**config.mk**
```make
export PLATFORM = asap7
export DESIGN_NAME = mem_byte_master
export DESIGN_NICKNAME = d
export VERILOG_FILES = /design/src/rtl/mem_pkg.sv /design/src/rtl/mem_load_ext.sv /design/src/rtl/mem_byte_master.sv
export SDC_FILE = /design/constraint.sdc
export NUM_CORES = 1
export LEC_CHECK = 0
export ABC_AREA = 0
export ABC_CLOCK_PERIOD_IN_PS = 280
export BUFFER_PORTS_ARGS = -buffer_cell BUFx2_ASAP7_75t_R
export CORE_MARGIN = 1
export CORE_UTILIZATION = 52
export CORNER = BC
export CTS_CLUSTER_DIAMETER = 5
export DETAILED_ROUTE_END_ITERATION = 8
export PLACE_DENSITY_LB_ADDON = 0.3
export SETUP_SLACK_MARGIN = 30.0
export SKIP_LAST_GASP = 1
export SYNTH_ARGS = -nofsm -noshare
export SYNTH_HDL_FRONTEND = slang
export SYNTH_SLANG_ARGS = --single-unit
export TNS_END_PERCENT = 10
```
**constraint.sdc**
```tcl
# times in ps, capacitances in fF
create_clock -name clk -period 280 [get_ports clk]
set_clock_uncertainty 20 [all_clocks]
set_input_delay 28 -clock clk [delete_from_list [all_inputs] [get_ports clk]]
set_output_delay 28 -clock clk [all_outputs]
set_load 1 [all_outputs]
```
**src/rtl/mem_pkg.sv**
```systemverilog
// Shared types and constants for the byte-port memory sequencer.
// MEM_MISALIGN_CHECK_EN (optional) turns misaligned half/word requests into error responses.
package mem_pkg;

   localparam int unsigned MEM_ADDR_W = 10;
   localparam int unsigned MEM_DATA_W = 8;
   localparam int unsigned WORD_W     = 32;
   localparam int unsigned SIZE_W     = 2;

   localparam logic [SIZE_W-1:0] SIZE_BYTE = 2'b00;
   localparam logic [SIZE_W-1:0] SIZE_HALF = 2'b01;
   localparam logic [SIZE_W-1:0] SIZE_WORD = 2'b10;

   typedef enum logic [1:0] {
      ST_IDLE  = 2'd0,
      ST_BEAT0 = 2'd1,
      ST_BEAT1 = 2'd2,
      ST_RESP  = 2'd3
   } state_t;

   typedef struct packed {
      logic                  we;
      logic [SIZE_W-1:0]     size;
      logic                  uns;
      logic [MEM_ADDR_W-1:0] addr;
      logic [WORD_W-1:0]     wdata;
   } req_t;

   // Size 2'b11 behaves as a word, so bit 1 alone selects the two-beat path.
   function automatic logic is_word(input logic [SIZE_W-1:0] size);
      return size[1];
   endfunction

   function automatic logic is_misaligned(input logic [SIZE_W-1:0] size,
                                          input logic [MEM_ADDR_W-1:0] addr);
      return ((size == SIZE_HALF) && addr[0]) || (is_word(size) && (addr[1:0] != 2'b00));
   endfunction

endpackage

```
**src/rtl/mem_load_ext.sv**
```systemverilog
// Sign/zero extension of little-endian assembled load bytes by access size.
module mem_load_ext
   import mem_pkg::*;
(
   input  logic [WORD_W-1:0] raw,
   input  logic [SIZE_W-1:0] size,
   input  logic              uns,
   output logic [WORD_W-1:0] data_c
);

   always_comb begin
      data_c = raw;
      if (!is_word(size)) begin
         if (size == SIZE_BYTE)
            data_c = {{24{~uns & raw[7]}}, raw[7:0]};
         else
            data_c = {{16{~uns & raw[15]}}, raw[15:0]};
      end
   end

endmodule

```
**src/rtl/mem_byte_master.sv**
```systemverilog
// Splits 8/16/32-bit load/store requests into one or two two-byte beats on the RAM byte ports.
// MEM_MISALIGN_CHECK_EN: misaligned half/word requests skip the RAM and respond with rsp_err.
module mem_byte_master
   import mem_pkg::*;
(
   input  logic                  clk,
   input  logic                  rst,
   input  logic                  req_valid,
   output logic                  req_ready,
   input  logic                  req_we,
   input  logic [SIZE_W-1:0]     req_size,
   input  logic                  req_unsigned,
   input  logic [MEM_ADDR_W-1:0] req_addr,
   input  logic [WORD_W-1:0]     req_wdata,
   output logic                  rsp_valid,
   output logic [WORD_W-1:0]     rsp_rdata,
   output logic                  rsp_err,
   output logic [MEM_ADDR_W-1:0] ram_addr_a,
   output logic [MEM_ADDR_W-1:0] ram_addr_b,
   output logic [MEM_DATA_W-1:0] ram_wdata_a,
   output logic [MEM_DATA_W-1:0] ram_wdata_b,
   output logic                  ram_we_a,
   output logic                  ram_we_b,
   input  logic [MEM_DATA_W-1:0] ram_rdata_a,
   input  logic [MEM_DATA_W-1:0] ram_rdata_b
);

`ifdef MEM_MISALIGN_CHECK_EN
   localparam bit MISALIGN_EN = 1'b1;
`else
   localparam bit MISALIGN_EN = 1'b0;
`endif

   state_t            state, state_nx;
   req_t              req_q;
   logic [WORD_W-1:0] rbuf_q;
   logic              err_q;
   logic [WORD_W-1:0] ext_c;
   logic              misaligned_c;

   assign misaligned_c = MISALIGN_EN && is_misaligned(req_size, req_addr);

   always_ff @(posedge clk) begin
      if (rst) state <= ST_IDLE;
      else     state <= state_nx;
   end

   // Request latch and read-byte capture at the end of each beat.
   always_ff @(posedge clk) begin
      if (rst) begin
         req_q  <= '0;
         rbuf_q <= '0;
         err_q  <= 1'b0;
      end else begin
         case (state)
            ST_IDLE: if (req_valid) begin
               req_q  <= '{we: req_we, size: req_size, uns: req_unsigned,
                           addr: req_addr, wdata: req_wdata};
               rbuf_q <= '0;
               err_q  <= misaligned_c;
            end
            ST_BEAT0: rbuf_q[15:0]  <= {ram_rdata_b, ram_rdata_a};
            ST_BEAT1: rbuf_q[31:16] <= {ram_rdata_b, ram_rdata_a};
            default: ;
         endcase
      end
   end

   mem_load_ext u_ext (
      .raw    (rbuf_q),
      .size   (req_q.size),
      .uns    (req_q.uns),
      .data_c (ext_c)
   );

   always_comb begin
      state_nx    = state;
      req_ready   = 1'b0;
      rsp_valid   = 1'b0;
      rsp_rdata   = '0;
      rsp_err     = 1'b0;
      ram_addr_a  = '0;
      ram_addr_b  = '0;
      ram_wdata_a = '0;
      ram_wdata_b = '0;
      ram_we_a    = 1'b0;
      ram_we_b    = 1'b0;
      case (state)
         ST_IDLE: begin
            req_ready = 1'b1;
            if (req_valid) state_nx = misaligned_c ? ST_RESP : ST_BEAT0;
         end
         ST_BEAT0: begin
            ram_addr_a  = req_q.addr;
            ram_addr_b  = req_q.addr + MEM_ADDR_W'(1);
            ram_wdata_a = req_q.wdata[7:0];
            ram_wdata_b = req_q.wdata[15:8];
            ram_we_a    = req_q.we;
            ram_we_b    = req_q.we && (req_q.size != SIZE_BYTE);
            state_nx    = is_word(req_q.size) ? ST_BEAT1 : ST_RESP;
         end
         ST_BEAT1: begin
            ram_addr_a  = req_q.addr + MEM_ADDR_W'(2);
            ram_addr_b  = req_q.addr + MEM_ADDR_W'(3);
            ram_wdata_a = req_q.wdata[23:16];
            ram_wdata_b = req_q.wdata[31:24];
            ram_we_a    = req_q.we;
            ram_we_b    = req_q.we;
            state_nx    = ST_RESP;
         end
         ST_RESP: begin
            rsp_valid = 1'b1;
            rsp_err   = MISALIGN_EN && err_q;
            rsp_rdata = (req_q.we || rsp_err) ? '0 : ext_c;
            state_nx  = ST_IDLE;
         end
         default: state_nx = ST_IDLE;
      endcase
      // Reset takes effect on the outputs in the same cycle, abandoning any beat in flight.
      if (rst) begin
         req_ready   = 1'b0;
         rsp_valid   = 1'b0;
         rsp_rdata   = '0;
         rsp_err     = 1'b0;
         ram_addr_a  = '0;
         ram_addr_b  = '0;
         ram_wdata_a = '0;
         ram_wdata_b = '0;
         ram_we_a    = 1'b0;
         ram_we_b    = 1'b0;
      end
   end

endmodule

```
**asap7_excerpts/config.mk**
```make
# From asap7/config.mk (excerpt)
# The design's config.mk overrides what is set with ?=.
export DONT_USE_CELLS          = *x1p*_ASAP7* *xp*_ASAP7*
export DONT_USE_CELLS          += SDF* ICG*
export IO_PLACER_H             ?= M4
export IO_PLACER_V             ?= M5
export PLACE_DENSITY ?= 0.60
export MIN_ROUTING_LAYER       ?= M2
export MIN_CLK_ROUTING_LAYER   ?= M4
export MAX_ROUTING_LAYER       ?= M7
```
**asap7_excerpts/tech.lef**
```lef
# From asap7/lef/asap7_tech_1x_201209.lef (excerpt)
LAYER M1
  TYPE ROUTING ;
  DIRECTION VERTICAL ;
  PITCH 0.036 ;
  WIDTH 0.018 ;
END M1
LAYER M2
  TYPE ROUTING ;
  DIRECTION HORIZONTAL ;
  WIDTH 0.018 ;
  PITCH 0.045 0.036 ;
END M2
LAYER M3
  TYPE ROUTING ;
  DIRECTION VERTICAL ;
  PITCH 0.036 ;
  WIDTH 0.018 ;
END M3
LAYER M4
  TYPE ROUTING ;
  DIRECTION HORIZONTAL ;
  PITCH 0.048 ;
  WIDTH 0.024 ;
END M4
LAYER M5
  TYPE ROUTING ;
  DIRECTION VERTICAL ;
  PITCH 0.048 ;
  WIDTH 0.024 ;
END M5
LAYER M6
  TYPE ROUTING ;
  DIRECTION HORIZONTAL ;
  PITCH 0.064 ;
  WIDTH 0.032 ;
END M6
LAYER M7
  TYPE ROUTING ;
  DIRECTION VERTICAL ;
  PITCH 0.064 ;
  WIDTH 0.032 ;
  TYPE ROUTING ;
  DIRECTION VERTICAL ;
END M7
# From asap7/lef/asap7sc7p5t_28_R_1x_220121a.lef (excerpt)
SITE asap7sc7p5t
  CLASS CORE ;
  SIZE 0.054 BY 0.270 ;
END asap7sc7p5t
```
**asap7_excerpts/setRC.tcl**
```tcl
# From asap7/setRC.tcl (excerpt)
# kohm/um and fF/um, for estimates until the routed wires are extracted.
set_layer_rc -layer M2 -resistance 4.62311E-02 -capacitance 1.84542E-01
set_layer_rc -layer M3 -resistance 3.63251E-02 -capacitance 1.53955E-01
set_layer_rc -layer M4 -resistance 2.03083E-02 -capacitance 1.89434E-01
set_layer_rc -layer M5 -resistance 1.93005E-02 -capacitance 1.71593E-01
set_layer_rc -layer M6 -resistance 1.18619E-02 -capacitance 1.76146E-01
set_layer_rc -layer M7 -resistance 1.25311E-02 -capacitance 1.47030E-01
set_wire_rc -signal -resistance 3.23151E-02 -capacitance 1.73323E-01
set_wire_rc -clock -resistance 5.13971E-02 -capacitance 1.44549E-01
```
**asap7_excerpts/cells.lib**
```liberty
/* Excerpt of the cell library that the flow read, with its values unchanged. It holds, for a
   selection of cell families, the type with the most instances after synthesis of the first run. It
   also covers part of the worst setup path after synthesis of the first run. Delay tables are given
   for some arcs of that path, cut to the rows and columns near its slews and loads. Units and
   nominal conditions, the same in each file, are given once. Everything else is left out. */
/* asap7/lib/NLDM/asap7sc7p5t_INVBUF_RVT_FF_nldm_220122.lib.gz */
library (asap7sc7p5t_INVBUF_RVT_FF_nldm_211120) {
  delay_model : table_lookup;
  capacitive_load_unit (1,ff);
  leakage_power_unit : "1pW";
  time_unit : "1ps";
  voltage_unit : "1V";
  nom_temperature : 0;
  nom_voltage : 0.77;
  operating_conditions (PVT_0P77V_0C) {
    process : 1;
    temperature : 0;
    voltage : 0.77;
  }
  lu_table_template (delay_template_7x7_x1) {
    variable_1 : input_net_transition;
    variable_2 : total_output_net_capacitance;
  }
  cell (BUFx6f_ASAP7_75t_R) {
    area : 0.1458;
    pin (Y) {
      direction : output;
      function : "A";
      timing () {
        related_pin : "A";
        timing_sense : positive_unate;
        timing_type : combinational;
        cell_rise (delay_template_7x7_x1) {
          index_1 ("10, 20");
          index_2 ("2.88, 5.76, 11.52");
          values ( \
            "12.7552, 14.4453, 17.3573", \
            "15.2904, 17.0001, 19.9247" \
          );
        }
      }
    }
    pin (A) {
      direction : input;
      capacitance : 1.33316;
    }
  }
  cell (INVx5_ASAP7_75t_R) {
    area : 0.10206;
    pin (Y) {
      direction : output;
      function : "!A";
      timing () {
        related_pin : "A";
        timing_sense : negative_unate;
        timing_type : combinational;
        cell_fall (delay_template_7x7_x1) {
          index_1 ("10, 20");
          index_2 ("2.88, 5.76, 11.52");
          values ( \
            "5.29277, 7.09776, 9.98421", \
            "6.59726, 9.01964, 12.7441" \
          );
        }
      }
    }
    pin (A) {
      direction : input;
      capacitance : 3.22842;
    }
  }
}
/* asap7/lib/NLDM/asap7sc7p5t_SIMPLE_RVT_FF_nldm_211120.lib.gz */
library (asap7sc7p5t_SIMPLE_RVT_FF_nldm_250407) {
  lu_table_template (delay_template_7x7) {
    variable_1 : input_net_transition;
    variable_2 : total_output_net_capacitance;
  }
  cell (AND2x2_ASAP7_75t_R) {
    area : 0.08748;
    cell_leakage_power : 91.3895;
    leakage_power () {
      value : 91.3895;
    }
    pin (Y) {
      direction : output;
      function : "(A * B)";
    }
    pin (A) {
      direction : input;
      capacitance : 0.565527;
    }
    pin (B) {
      direction : input;
      capacitance : 0.577011;
    }
  }
  cell (AND3x4_ASAP7_75t_R) {
    area : 0.20412;
    pin (Y) {
      direction : output;
      function : "(A * B * C)";
      timing () {
        related_pin : "C";
        timing_sense : positive_unate;
        timing_type : combinational;
        cell_rise (delay_template_7x7) {
          index_1 ("10, 20");
          index_2 ("2.88, 5.76");
          values ( \
            "21.6579, 24.6117", \
            "23.0752, 26.0258" \
          );
        }
      }
    }
    pin (A) {
      direction : input;
      capacitance : 1.08526;
    }
    pin (B) {
      direction : input;
      capacitance : 1.04071;
    }
    pin (C) {
      direction : input;
      capacitance : 1.07619;
    }
  }
  cell (NAND2x1_ASAP7_75t_R) {
    area : 0.08748;
    cell_leakage_power : 73.0228;
    leakage_power () {
      value : 73.0228;
    }
    pin (Y) {
      direction : output;
      function : "(!A) + (!B)";
      timing () {
        related_pin : "B";
        timing_sense : negative_unate;
        timing_type : combinational;
        cell_rise (delay_template_7x7) {
          index_1 ("5, 10");
          index_2 ("0.72, 1.44");
          values ( \
            "6.22961, 8.31209", \
            "7.80387, 9.91639" \
          );
        }
      }
    }
    pin (A) {
      direction : input;
      capacitance : 1.07898;
    }
    pin (B) {
      direction : input;
      capacitance : 1.08055;
    }
  }
  cell (OR2x2_ASAP7_75t_R) {
    area : 0.08748;
    pin (Y) {
      direction : output;
      function : "(A) + (B)";
      timing () {
        related_pin : "B";
        timing_sense : positive_unate;
        timing_type : combinational;
        cell_fall (delay_template_7x7) {
          index_1 ("10, 20, 40");
          index_2 ("1.44, 2.88, 5.76");
          values ( \
            "17.7157, 20.1673, 24.2669", \
            "20.7449, 23.1828, 27.2918", \
            "25.3558, 27.8826, 32.067" \
          );
        }
      }
    }
    pin (A) {
      direction : input;
      capacitance : 0.574119;
    }
    pin (B) {
      direction : input;
      capacitance : 0.572042;
    }
  }
}
/* asap7/lib/NLDM/asap7sc7p5t_SEQ_RVT_FF_nldm_220123.lib */
library (asap7sc7p5t_SEQ_RVT_FF_nldm_220123) {
  lu_table_template (delay_template_7x7) {
    variable_1 : input_net_transition;
    variable_2 : total_output_net_capacitance;
  }
  cell (DFFHQNx1_ASAP7_75t_R) {
    area : 0.2916;
    leakage_power () {
      value : 150.698;
    }
    pin (QN) {
      direction : output;
      function : "IQN";
      timing () {
        related_pin : "CLK";
        timing_sense : non_unate;
        timing_type : rising_edge;
        cell_rise (delay_template_7x7) {
          index_1 ("5, 10");
          index_2 ("0.72, 1.44");
          values ( \
            "33.7549, 37.0862", \
            "35.3278, 38.6193" \
          );
        }
      }
    }
    pin (CLK) {
      direction : input;
      capacitance : 0.52201;
    }
    pin (D) {
      direction : input;
      capacitance : 0.62135;
    }
    ff (IQN,IQNN) {
      clocked_on : "CLK";
      next_state : "!D";
    }
  }
}
```
======== Use of the excerpt's cells after synthesis of the first run ========
instances and area
  cell type                      count  area (µm²)
  DFFHQNx1                       80     23.328
  NAND2x1                        55     4.811
  AND2x2                         53     4.636
  AND3x4                         8      1.633
  BUFx6f                         7      1.021
  OR2x2                          6      0.525
  INVx5                          1      0.102
  types not in the excerpt (21)  262    27.454
  all cells                      472    63.510

======== Cell delays on the worst setup path before layout of the first run ========
Ideal clock, no wire load.
start of the path
  kind .................................... register to output
  clock arrival at the launching flip-flop .. 0.0 ps
arcs
  cell type  timing arc  edges       slew at the input (ps)  fanout  load capacitance (fF)  arc delay (ps)
  DFFHQNx1   CLK->QN     rise->rise  0.0                     1       1.33                   35.1
  BUFx6f     A->Y        rise->rise  16.7                    5       7.34                   17.0
  INVx5      A->Y        rise->fall  10.9                    10      7.54                   8.2
  OR5x1      E->Y        fall->fall  10.3                    1       0.69                   32.3
  BUFx3      A->Y        fall->fall  11.4                    8       6.19                   18.9
  OR2x2      B->Y        fall->fall  13.5                    2       2.09                   19.9
  NAND2x1    B->Y        fall->rise  9.7                     1       1.08                   8.8
  AND3x4     C->Y        rise->rise  17.6                    1       1.00                   20.8
at the end point
  data arrival time ....................... 160.8 ps
  data required time ...................... 232.0 ps
  slack ................................... 71.2 ps

==> results.json, run 1 <==
{
  "pwr-share-comb_pct": 31.4,
  "area_delta_synth_final_pct": 37.21,
  "yosysMostFrequentCell": "DFFHQNx1",
  "drive_above_1_share_pct": 65.04,
  "critPathRequiredTime_ps": 232,
  "synthFlopType": "DFFHQNx1",
  "hold_viol_final": 0,
  "core_area_um2": 119.0,
  "power.density_nw_per_um2": 13790,
  "internal_power_mw": 0.8280,
  "slew-limit-headroom_pct": 61.26,
  "avgSynthCellArea_um2": 0.1346,
  "grt_pass1_wl_mm": 2.477,
  "overflow": 0,
  "synth_top_area_cell": "DFFHQNx1",
  "dp.cells": 654,
  "hpwl_um": 940.9,
  "grt_usage_pct": 11.13,
  "netlist_area_um2": 63.51,
  "routed_via_density": 6.560,
  "dieHeight_um": 13.05,
  "diodes": 0,
  "cp_max_fo": 8,
  "cts_sinks": 80,
  "max_freq_mhz": 3743,
  "finish.instance_area_um2": 87.14,
  "slowest_stage": "DFFHQNx2",
  "fin_cells": 818,
  "clockPowerShare_pct": 23.9,
  "status": "finished clean",
  "crit_family": "flip-flops",
  "die_w_um": 13.05,
  "grt_setup_unrepaired": "yes",
  "start_util_pct": 53.38,
  "yosysWarnings": 1,
  "clk_pin_slew_ps": 18,
  "fin_setup_tns_ps": 0,
  "worst-setup-path-type": "register to primary output",
  "min_path_type": "primary input to register",
  "postSynthCellCount": 472,
  "rows": 40,
  "p_leak_nw": 55.80,
  "htree_levels": 3,
  "gp_congestion": 0.5301,
  "r2r_slack_ps": 65,
  "endpoint_kind": "primary output",
  "synthTopCellsByArea": "DFFHQNx1 (37%), OAI22x1 (11%), OA211x2 (9.4%)",
  "cts_root_buf": "BUFx4",
  "vias": 5366,
  "netlist_top_cells_count": "DFFHQNx1 (80), NAND2x1 (55), AND2x2 (53)",
  "drcViolationCount": 0,
  "ys_types": 28,
  "arrival_ps": 219,
  "maxCapViolations": 0,
  "synth.net_count": 537,
  "max-vdd-ir-drop_uv": 5687,
  "fin_nets": 798,
  "seq_power_share_pct": 44.7,
  "first_pass_iters": 4,
  "cts_buffers": 9,
  "setup_viol": 0,
  "tightestPinTransition_ps": 124.0,
  "clockBufferDepth": 2,
  "seq_area_frac_synth_pct": 36.73,
  "startpoint_type": "register",
  "crit_chain": "INVx5 -> BUFx3 -> OR3x2 -> XOR2x2 -> AND3x1 -> BUFx2",
  "post_drt_wl_per_cell_um": 1.845,
  "cts_tree": "done",
  "hold_ws_ps": 2.889,
  "drt_iter0_drc": 97,
  "clock_latency_ps": 47,
  "grt_start_max_net_pins": 101,
  "routed_wl_mm": 1.509,
  "p_sw_share_pct": 31.10,
  "grt_pass1_vias": 5444,
  "synth-seq-cells": 80,
  "min_period_ps": 267.2,
  "fp.dieArea_um2": 170.3,
  "cp_slowest_stage_delay_ps": 52,
  "n_fill_cell": 584,
  "drtAntennaViolNets": 0,
  "path_buf_inv": 3,
  "io_buffer_count": 136,
  "multiInputGateArea_um2": 35.23,
  "ioPinCount": 138,
  "async_reset_ff_share_pct": 0,
  "min_period_over_period_pct": 95.43,
  "drv_slew": 0,
  "p_sw_mw": 0.3738,
  "synth_top_area_share_pct": 36.73,
  "placedInstanceArea_um2": 73.06,
  "area.sequential_um2": 23.40
}
## cell type report
type                       count  area share (%)
clock inverter                 1         0.08365
clock buffer                  15           1.941
timing repair buffer         295           26.59
multi-input combinational    322           40.42
tap                           80           2.677
sequential                    80           26.85
tie                            1         0.05019
inverter                      24           1.389
## repair_timing
action                                  in CTS  in global routing
endpoints found under the hold margin       79                  1
endpoints found under the setup margin      67                 69
cloned                                       2                  0
resized for setup                           24                 11
pin swaps                                   11                 10
setup buffers                               18                  2
hold buffers                               125                  1
## metal layers
metal	share of wire [%]	routed length [um]	track usage, %	up-vias
M2	36	543	23.56	2817
M3	49	746	23.18	322
M1	-	-	-	2142
M5	5.1	77	3.811	0
M7	0	0	0	-
M4	9.4	142	3.667	85
M6	0	0	0	0
## layout by cell type, fill, tap and decap left out, types with 7 or more instances in the layout
cell type	synthesis	final
NOR2x1	35	34
DFFHQNx1	80	75
OAI22x1	49	49
AND2x2	53	53
NAND2x1	55	54
OA21x2	28	28
BUFx2	25	255
INVx1	21	20
BUFx4	0	10
BUFx3	14	24
BUFx6f	7	14
OAI21x1	8	8
AND3x1	7	7
OA211x2	51	51
AND3x4	8	8
## power groups by stage
stage | sequential, mW | combinational (mW) | clock [mW]
2_1_floorplan | 0.543 | 0.272 | 0
4_1_cts | 0.536 | 0.367 | 0.289
3_3_place_gp | 0.553 | 0.299 | 0
6_report | 0.537 | 0.378 | 0.287
5_1_grt | 0.539 | 0.394 | 0.303
3_5_place_dp | 0.554 | 0.301 | 0
## tightest hold or removal path, stage by stage
cell	delay, ps
BUFx2	10
BUFx2	12
BUFx2	12
OA211x2	21
## state kept, by name (all words and copies together) (netlist names)
signal,cells
rbuf_q,32
req_q,46
state,2
## worst paths after layout
kind,cells past startpoint,end,start
worst min-delay path,4,req_q[14],req_wdata[14]
worst max-delay path,6,ram_addr_a[3],state[0]
worst min register to register,2,rbuf_q[8],rbuf_q[8]
worst max register to register,5,req_q[5],state[1]
## stage by stage
step,power (mW),util (%),setup slack (ps)
2_1_floorplan,0.8151,-,71.19
3_3_place_gp,0.8524,61.41,37.66
5_1_grt,1.236,73.25,6.391
6_report,1.202,73.25,12.80
4_1_cts,1.193,72.73,14.24
3_5_place_dp,0.8551,61.41,33.77
## cell families (layout without fill, tap and decap cells)
kind of cell | after synthesis | count (layout) | synth area share, %
xor gates and xnor gates | 3 | 3 | 0.7576
DFF | 80 | 80 | 36.73
buffers and inverters | 70 | 335 | 8.242
other | 1 | 1 | 0.06887
AOI/OAI and AO/OA | 142 | 142 | 27.85
and+or+nand+nor | 175 | 176 | 26.15
adders and majority gates | 1 | 1 | 0.2066
Note: power is estimated with default switching activity, not from simulation.
==> run 2, diff against run 1 <==
--- a/config.mk
+++ b/config.mk
@@ -9,7 +9,7 @@
 export ABC_CLOCK_PERIOD_IN_PS = 280
 export BUFFER_PORTS_ARGS = -buffer_cell BUFx2_ASAP7_75t_R
 export CORE_MARGIN = 1
-export CORE_UTILIZATION = 52
+export CORE_UTILIZATION = 49
 export CORNER = BC
 export CTS_CLUSTER_DIAMETER = 5
 export DETAILED_ROUTE_END_ITERATION = 8
==> results.json, run 2 (synthesis results as in run 1) <==
{
  "slew-limit-headroom_pct": 43.70,
  "m4WireLength_um": 136,
  "slowest_stage": "DFFHQNx2",
  "fin_setup_tns_ps": 0,
  "routed_wl_mm": 1.505,
  "worstReg2RegStart": "state[0]",
  "drive_above_1_share_pct": 64.83,
  "overflow": 0,
  "p_leak_nw": 54.57,
  "cp_max_fo": 10,
  "grt_pass1_wl_mm": 2.422,
  "clockPowerShare_pct": 23.9,
  "r2r_slack_ps": 67,
  "tightestPinTransition_ps": 180.2,
  "crit_path_start": "state[0]",
  "multiInputGateArea_um2": 35.30,
  "dp.cells": 655,
  "cts_root_buf": "BUFx4",
  "fin_nets": 805,
  "worst-setup-path-type": "register to primary output",
  "cts_buffers": 9,
  "drv_slew": 0,
  "timing.rr.end": "req_q[0]",
  "routed_via_density": 6.509,
  "grt_pass1_vias": 5233,
  "p_sw_share_pct": 31.49,
  "startpoint_type": "register",
  "arrival_ps": 220,
  "core_area_um2": 125.5,
  "internal_power_mw": 0.8136,
  "clk_pin_slew_ps": 18,
  "rows": 41,
  "grt_setup_unrepaired": "yes",
  "p_sw_mw": 0.3739,
  "max_freq_mhz": 3736,
  "grt_usage_pct": 10.38,
  "dieHeight_um": 13.38,
  "min_period_over_period_pct": 95.60,
  "power.density_nw_per_um2": 13670,
  "final_common_cell": "BUFx2",
  "status": "finished clean",
  "cts_sinks": 80,
  "cp_slowest_stage_delay_ps": 49,
  "vias": 5383,
  "rr_worst_depth": 5,
  "htree_levels": 3,
  "ioPinCount": 138,
  "wl_m2_um": 553,
  "diodes": 0,
  "fin_cells": 827,
  "min_path_type": "primary input to register",
  "area.sequential_um2": 23.39,
  "post_drt_wl_per_cell_um": 1.820,
  "min_period_ps": 267.7,
  "reg_top3": "req_q (46), rbuf_q (32), state (2)",
  "first_pass_iters": 3,
  "max-vdd-ir-drop_uv": 4225,
  "hold_viol_final": 0,
  "clockBufferDepth": 2,
  "largest_reg_flops": 46,
  "setup_viol": 0,
  "die_w_um": 13.38,
  "drtAntennaViolNets": 0,
  "final_cell_mix": "BUFx2 (274), DFFHQNx1 (76), NAND2x1 (55), AND2x2 (52), OA211x2 (51)",
  "drt_iter0_drc": 82,
  "critPathRequiredTime_ps": 232,
  "io_buffer_count": 136,
  "drcViolationCount": 0,
  "grt_start_max_net_pins": 101,
  "cts_tree": "done",
  "crit_end": "ram_addr_a[6]",
  "dr_wl_m3_um": 731,
  "endpoint_kind": "primary output",
  "crit_chain": "INVx5 -> OR5x2 -> OR2x2 -> NAND2x1 -> AND3x4 -> BUFx2",
  "n_fill_cell": 608,
  "clock_latency_ps": 47,
  "seq_power_share_pct": 45.1,
  "area_delta_synth_final_pct": 36.80,
  "maxCapViolations": 0,
  "hpwl_um": 930.3,
  "start_util_pct": 50.59,
  "fp.dieArea_um2": 179.1,
  "regMostFlops": "req_q",
  "pwr-share-comb_pct": 30.9,
  "gp_congestion": 0.5339
}
==> run 2: worst min path at each step <==
| stage | start | to | slack [ps] | cells after the start |
|---|---|---|---|---|
| after CTS | req_addr[5] | req_q[37] | 0.6 | 4 |
| final | req_wdata[17] | req_q[17] | 3 | 4 |
| after detailed placement | rbuf_q[8] | rbuf_q[8] | 28 | 2 |
| after global routing | req_wdata[27] | req_q[27] | 0.06 | 4 |
| after floorplan | req_wdata[0] | req_q[0] | 19 | 1 |
| after global placement | rbuf_q[8] | rbuf_q[8] | 28 | 2 |
==> run 2: power by group through the flow <==
stage                     combinational, mW  sequential (mW)  clock, mW
after floorplan                       0.272            0.543          0
after global placement                0.298            0.553          0
after detailed placement              0.300            0.554          0
after CTS                             0.356            0.536      0.286
after global routing                  0.383            0.538      0.299
final                                 0.368            0.536      0.284
==> run 2: per-stage QoR <==
| step | total power, mW | util (%) | area, um2 | worst slack [ps] | hold slack [ps] |
|---|---|---|---|---|---|
| after global routing | 1.221 | 69.21 | 86.88 | 4.264 | 0.05772 |
| after floorplan | 0.8151 | - | 63.51 | 71.19 | 19.08 |
| after global placement | 0.8511 | 58.08 | 72.91 | 36.72 | 28.08 |
| after CTS | 1.178 | 68.19 | 85.60 | 11.42 | 0.6360 |
| after detailed placement | 0.8539 | 58.08 | 72.91 | 33.48 | 28.21 |
| final | 1.188 | 69.21 | 86.88 | 12.31 | 2.615 |
==> run 2: area by class of cell <==
cell class	count	share of cell area, %
sequential	80	26.92
tap	82	2.752
timing repair buffer	301	26.30
clock buffer	15	1.846
multi-input combinational	323	40.63
clock inverter	1	0.1175
inverter	24	1.393
tie	1	0.05034
==> run 2: timing repair <==
item	in CTS	in global routing
resized for setup	13	4
hold buffers	126	12
endpoints found under the hold margin	79	12
setup buffers	15	1
endpoints found under the setup margin	66	69
pin swaps	7	1
gates cloned	1	1
==> run 2: routing by layer <==
| metal | vias up | GRT usage (%) | part of all wire (%) |
|---|---|---|---|
| M2 | 2796 | 22.38 | 37 |
| M7 | - | 0 | 0 |
| M6 | 0 | 0 | 0 |
| M5 | 0 | 4.448 | 5.6 |
| M3 | 338 | 20.75 | 49 |
| M1 | 2157 | - | - |
| M4 | 92 | 3.232 | 9.0 |
==> run 2: worst max-delay path: cells and delay by family, from the launching register on <==
family	cells	cell delay (ps)
buffers and inverters	2	24
DFF	1	49
and+or+nand+nor	4	96
==> run 3, diff against run 2 <==
--- a/config.mk
+++ b/config.mk
@@ -6,7 +6,7 @@
 export NUM_CORES = 1
 export LEC_CHECK = 0
 export ABC_AREA = 0
-export ABC_CLOCK_PERIOD_IN_PS = 280
+export ABC_CLOCK_PERIOD_IN_PS = 234
 export BUFFER_PORTS_ARGS = -buffer_cell BUFx2_ASAP7_75t_R
 export CORE_MARGIN = 1
 export CORE_UTILIZATION = 49
==> constraint.sdc (replaced) <==
# times in ps, capacitances in fF
create_clock -name clk -period 234 [get_ports clk]
set_clock_uncertainty 20 [all_clocks]
set_input_delay 23.4 -clock clk [delete_from_list [all_inputs] [get_ports clk]]
set_output_delay 23.4 -clock clk [all_outputs]
set_load 1 [all_outputs]
==> results.json, run 3 (synthesis results as in run 1) <==
{
  "drv_slew": 0,
  "fp.dieArea_um2": 179.1,
  "htree_levels": 3,
  "n_fill_cell": 606,
  "cts_root_buf": "BUFx4",
  "grt_pass1_wl_mm": 2.391,
  "reg_top3": "req_q (46), rbuf_q (32), state (2)",
  "grt_pass1_vias": 5326,
  "critPathRequiredTime_ps": 191,
  "worstReg2RegStart": "state[0]",
  "io_buffer_count": 136,
  "cp_max_fo": 6,
  "hold_viol_final": 0,
  "worst-setup-path-type": "register to primary output",
  "path_buf_inv": 3,
  "regMostFlops": "req_q",
  "status": "finished with violations",
  "die_w_um": 13.38,
  "drtAntennaViolNets": 0,
  "crit_path_start": "state[0]",
  "clk_pin_slew_ps": 18,
  "crit_family": "simple AND/OR/NAND/NOR gates",
  "rows": 41,
  "crit_chain": "INVx6 -> OR5x2 -> BUFx3 -> OR3x1 -> AND3x1 -> BUFx3",
  "setup_viol": 69,
  "crit_end": "ram_addr_a[9]",
  "first_pass_iters": 4,
  "gp_congestion": 0.5349,
  "grt_use_m3_pct": 20.82,
  "start_util_pct": 50.59,
  "drt_iter0_drc": 122,
  "tightestPinTransition_ps": 187.1,
  "cp_slowest_stage_delay_ps": 53,
  "cts_tree": "done",
  "cts_sinks": 80,
  "hpwl_um": 951.9,
  "setup_ws_ps": -25.67,
  "grt_start_max_net_pins": 101,
  "max-vdd-ir-drop_uv": 5039,
  "m2_usage_pct": 21.42,
  "routed_via_density": 6.527,
  "fin_nets": 842,
  "power.density_nw_per_um2": 16280,
  "maxCapViolations": 0,
  "drcViolationCount": 0,
  "final_common_cell": "BUFx2",
  "hold_ws_ps": 2.306,
  "overflow": 0,
  "clockBufferDepth": 2,
  "arrival_ps": 216,
  "area_delta_synth_final_pct": 41.32,
  "fin_cells": 864,
  "final_cell_mix": "BUFx2 (305), DFFHQNx1 (75), NAND2x1 (54), AND2x2 (53), OA211x2 (51)",
  "min_path_type": "primary input to register",
  "top_usage_layer": "M2",
  "slowest_stage": "DFFHQNx2",
  "vias": 5639,
  "r2r_slack_ps": 24,
  "p_leak_nw": 56.43,
  "finish.instance_area_um2": 89.75,
  "grt_use_m4_pct": 3.232,
  "ioPinCount": 138,
  "diodes": 0,
  "cts_buffers": 9,
  "timing.rr.end": "req_q[16]",
  "post_drt_wl_per_cell_um": 1.785,
  "startpoint_type": "register",
  "dieHeight_um": 13.38,
  "rr_worst_depth": 6,
  "cpMostUsedCell": "BUFx3",
  "placedInstanceArea_um2": 73.72,
  "slew-limit-headroom_pct": 41.52,
  "cp.depth": 6,
  "min_period_over_period_pct": 111.0,
  "violations": "negative setup slack",
  "dp.cells": 664,
  "grt_setup_unrepaired": "yes",
  "endpoint_kind": "primary output",
  "fin_setup_tns_ps": -1156,
  "core_area_um2": 125.5,
  "min_period_ps": 259.7,
  "clock_latency_ps": 46,
  "totalPowerFinal_mw": 1.462,
  "grt_usage_pct": 10.14,
  "routed_wl_mm": 1.542,
  "drive_above_1_share_pct": 66.75,
  "max_freq_mhz": 3851,
  "largest_reg_flops": 46
}
## run 3: repair_timing
item,4_1_cts,5_1_grt
setup buffers,7,4
cloned,2,1
hold endpoints to repair,79,31
endpoints found under the setup margin,71,100
resized for setup,13,8
hold buffers,139,31
pin swaps,4,3
## run 3: power breakdown
group / internal (mW) / switching, mW / total [mW] / leakage [nW]
logic: 0.234 / 0.221 / 0.456 / 41.8
registers: 0.590 / 0.0526 / 0.643 / 13.2
clock network: 0.183 / 0.180 / 0.363 / 1.45
## run 3: how the worst min path moves through the flow
stage,start,to,slack (ps),cells after the start
detailed placement,req_wdata[2],req_q[2],26,2
CTS,req_addr[6],req_q[38],-2,4
finish,req_size[0],req_q[43],2,4
global route,req_size[0],req_q[43],0.3,4
floorplan,req_wdata[0],req_q[0],14,1
global placement,req_addr[0],req_q[32],26,2
## run 3: through the flow
| step | setup slack [ps] | utilization [%] |
|---|---|---|
| global route | -31.51 | 71.50 |
| floorplan | 30.14 | - |
| global placement | 8.333 | 58.72 |
| detailed placement | 7.686 | 58.72 |
| finish | -25.67 | 71.50 |
| CTS | -28.13 | 69.16 |
## run 3: layout make-up
cell class,count,area (um2),area share [%]
multi-input combinational,323,35.30,39.33
sequential,80,23.40,26.07
timing repair buffer,337,25.47,28.38
clock buffer,15,1.764,1.966
inverter,24,1.225,1.365
tie,1,0.04374,0.04873
clock inverter,1,0.07290,0.08122
tap,82,2.391,2.664
timing repair inverter,1,0.08748,0.09747
## run 3: tightest hold or removal path, cell delays in order
cell and delay [ps]:
BUFx2 11, BUFx2 13, BUFx2 13, OA211x2 21
## run 3: layer usage
metal | wire length, um | vias up
M6 | 0 | 0
M2 | 552 | 2955
M4 | 142 | 96
M3 | 769 | 357
M1 | - | 2231
M5 | 78 | 0
M7 | 0 | -
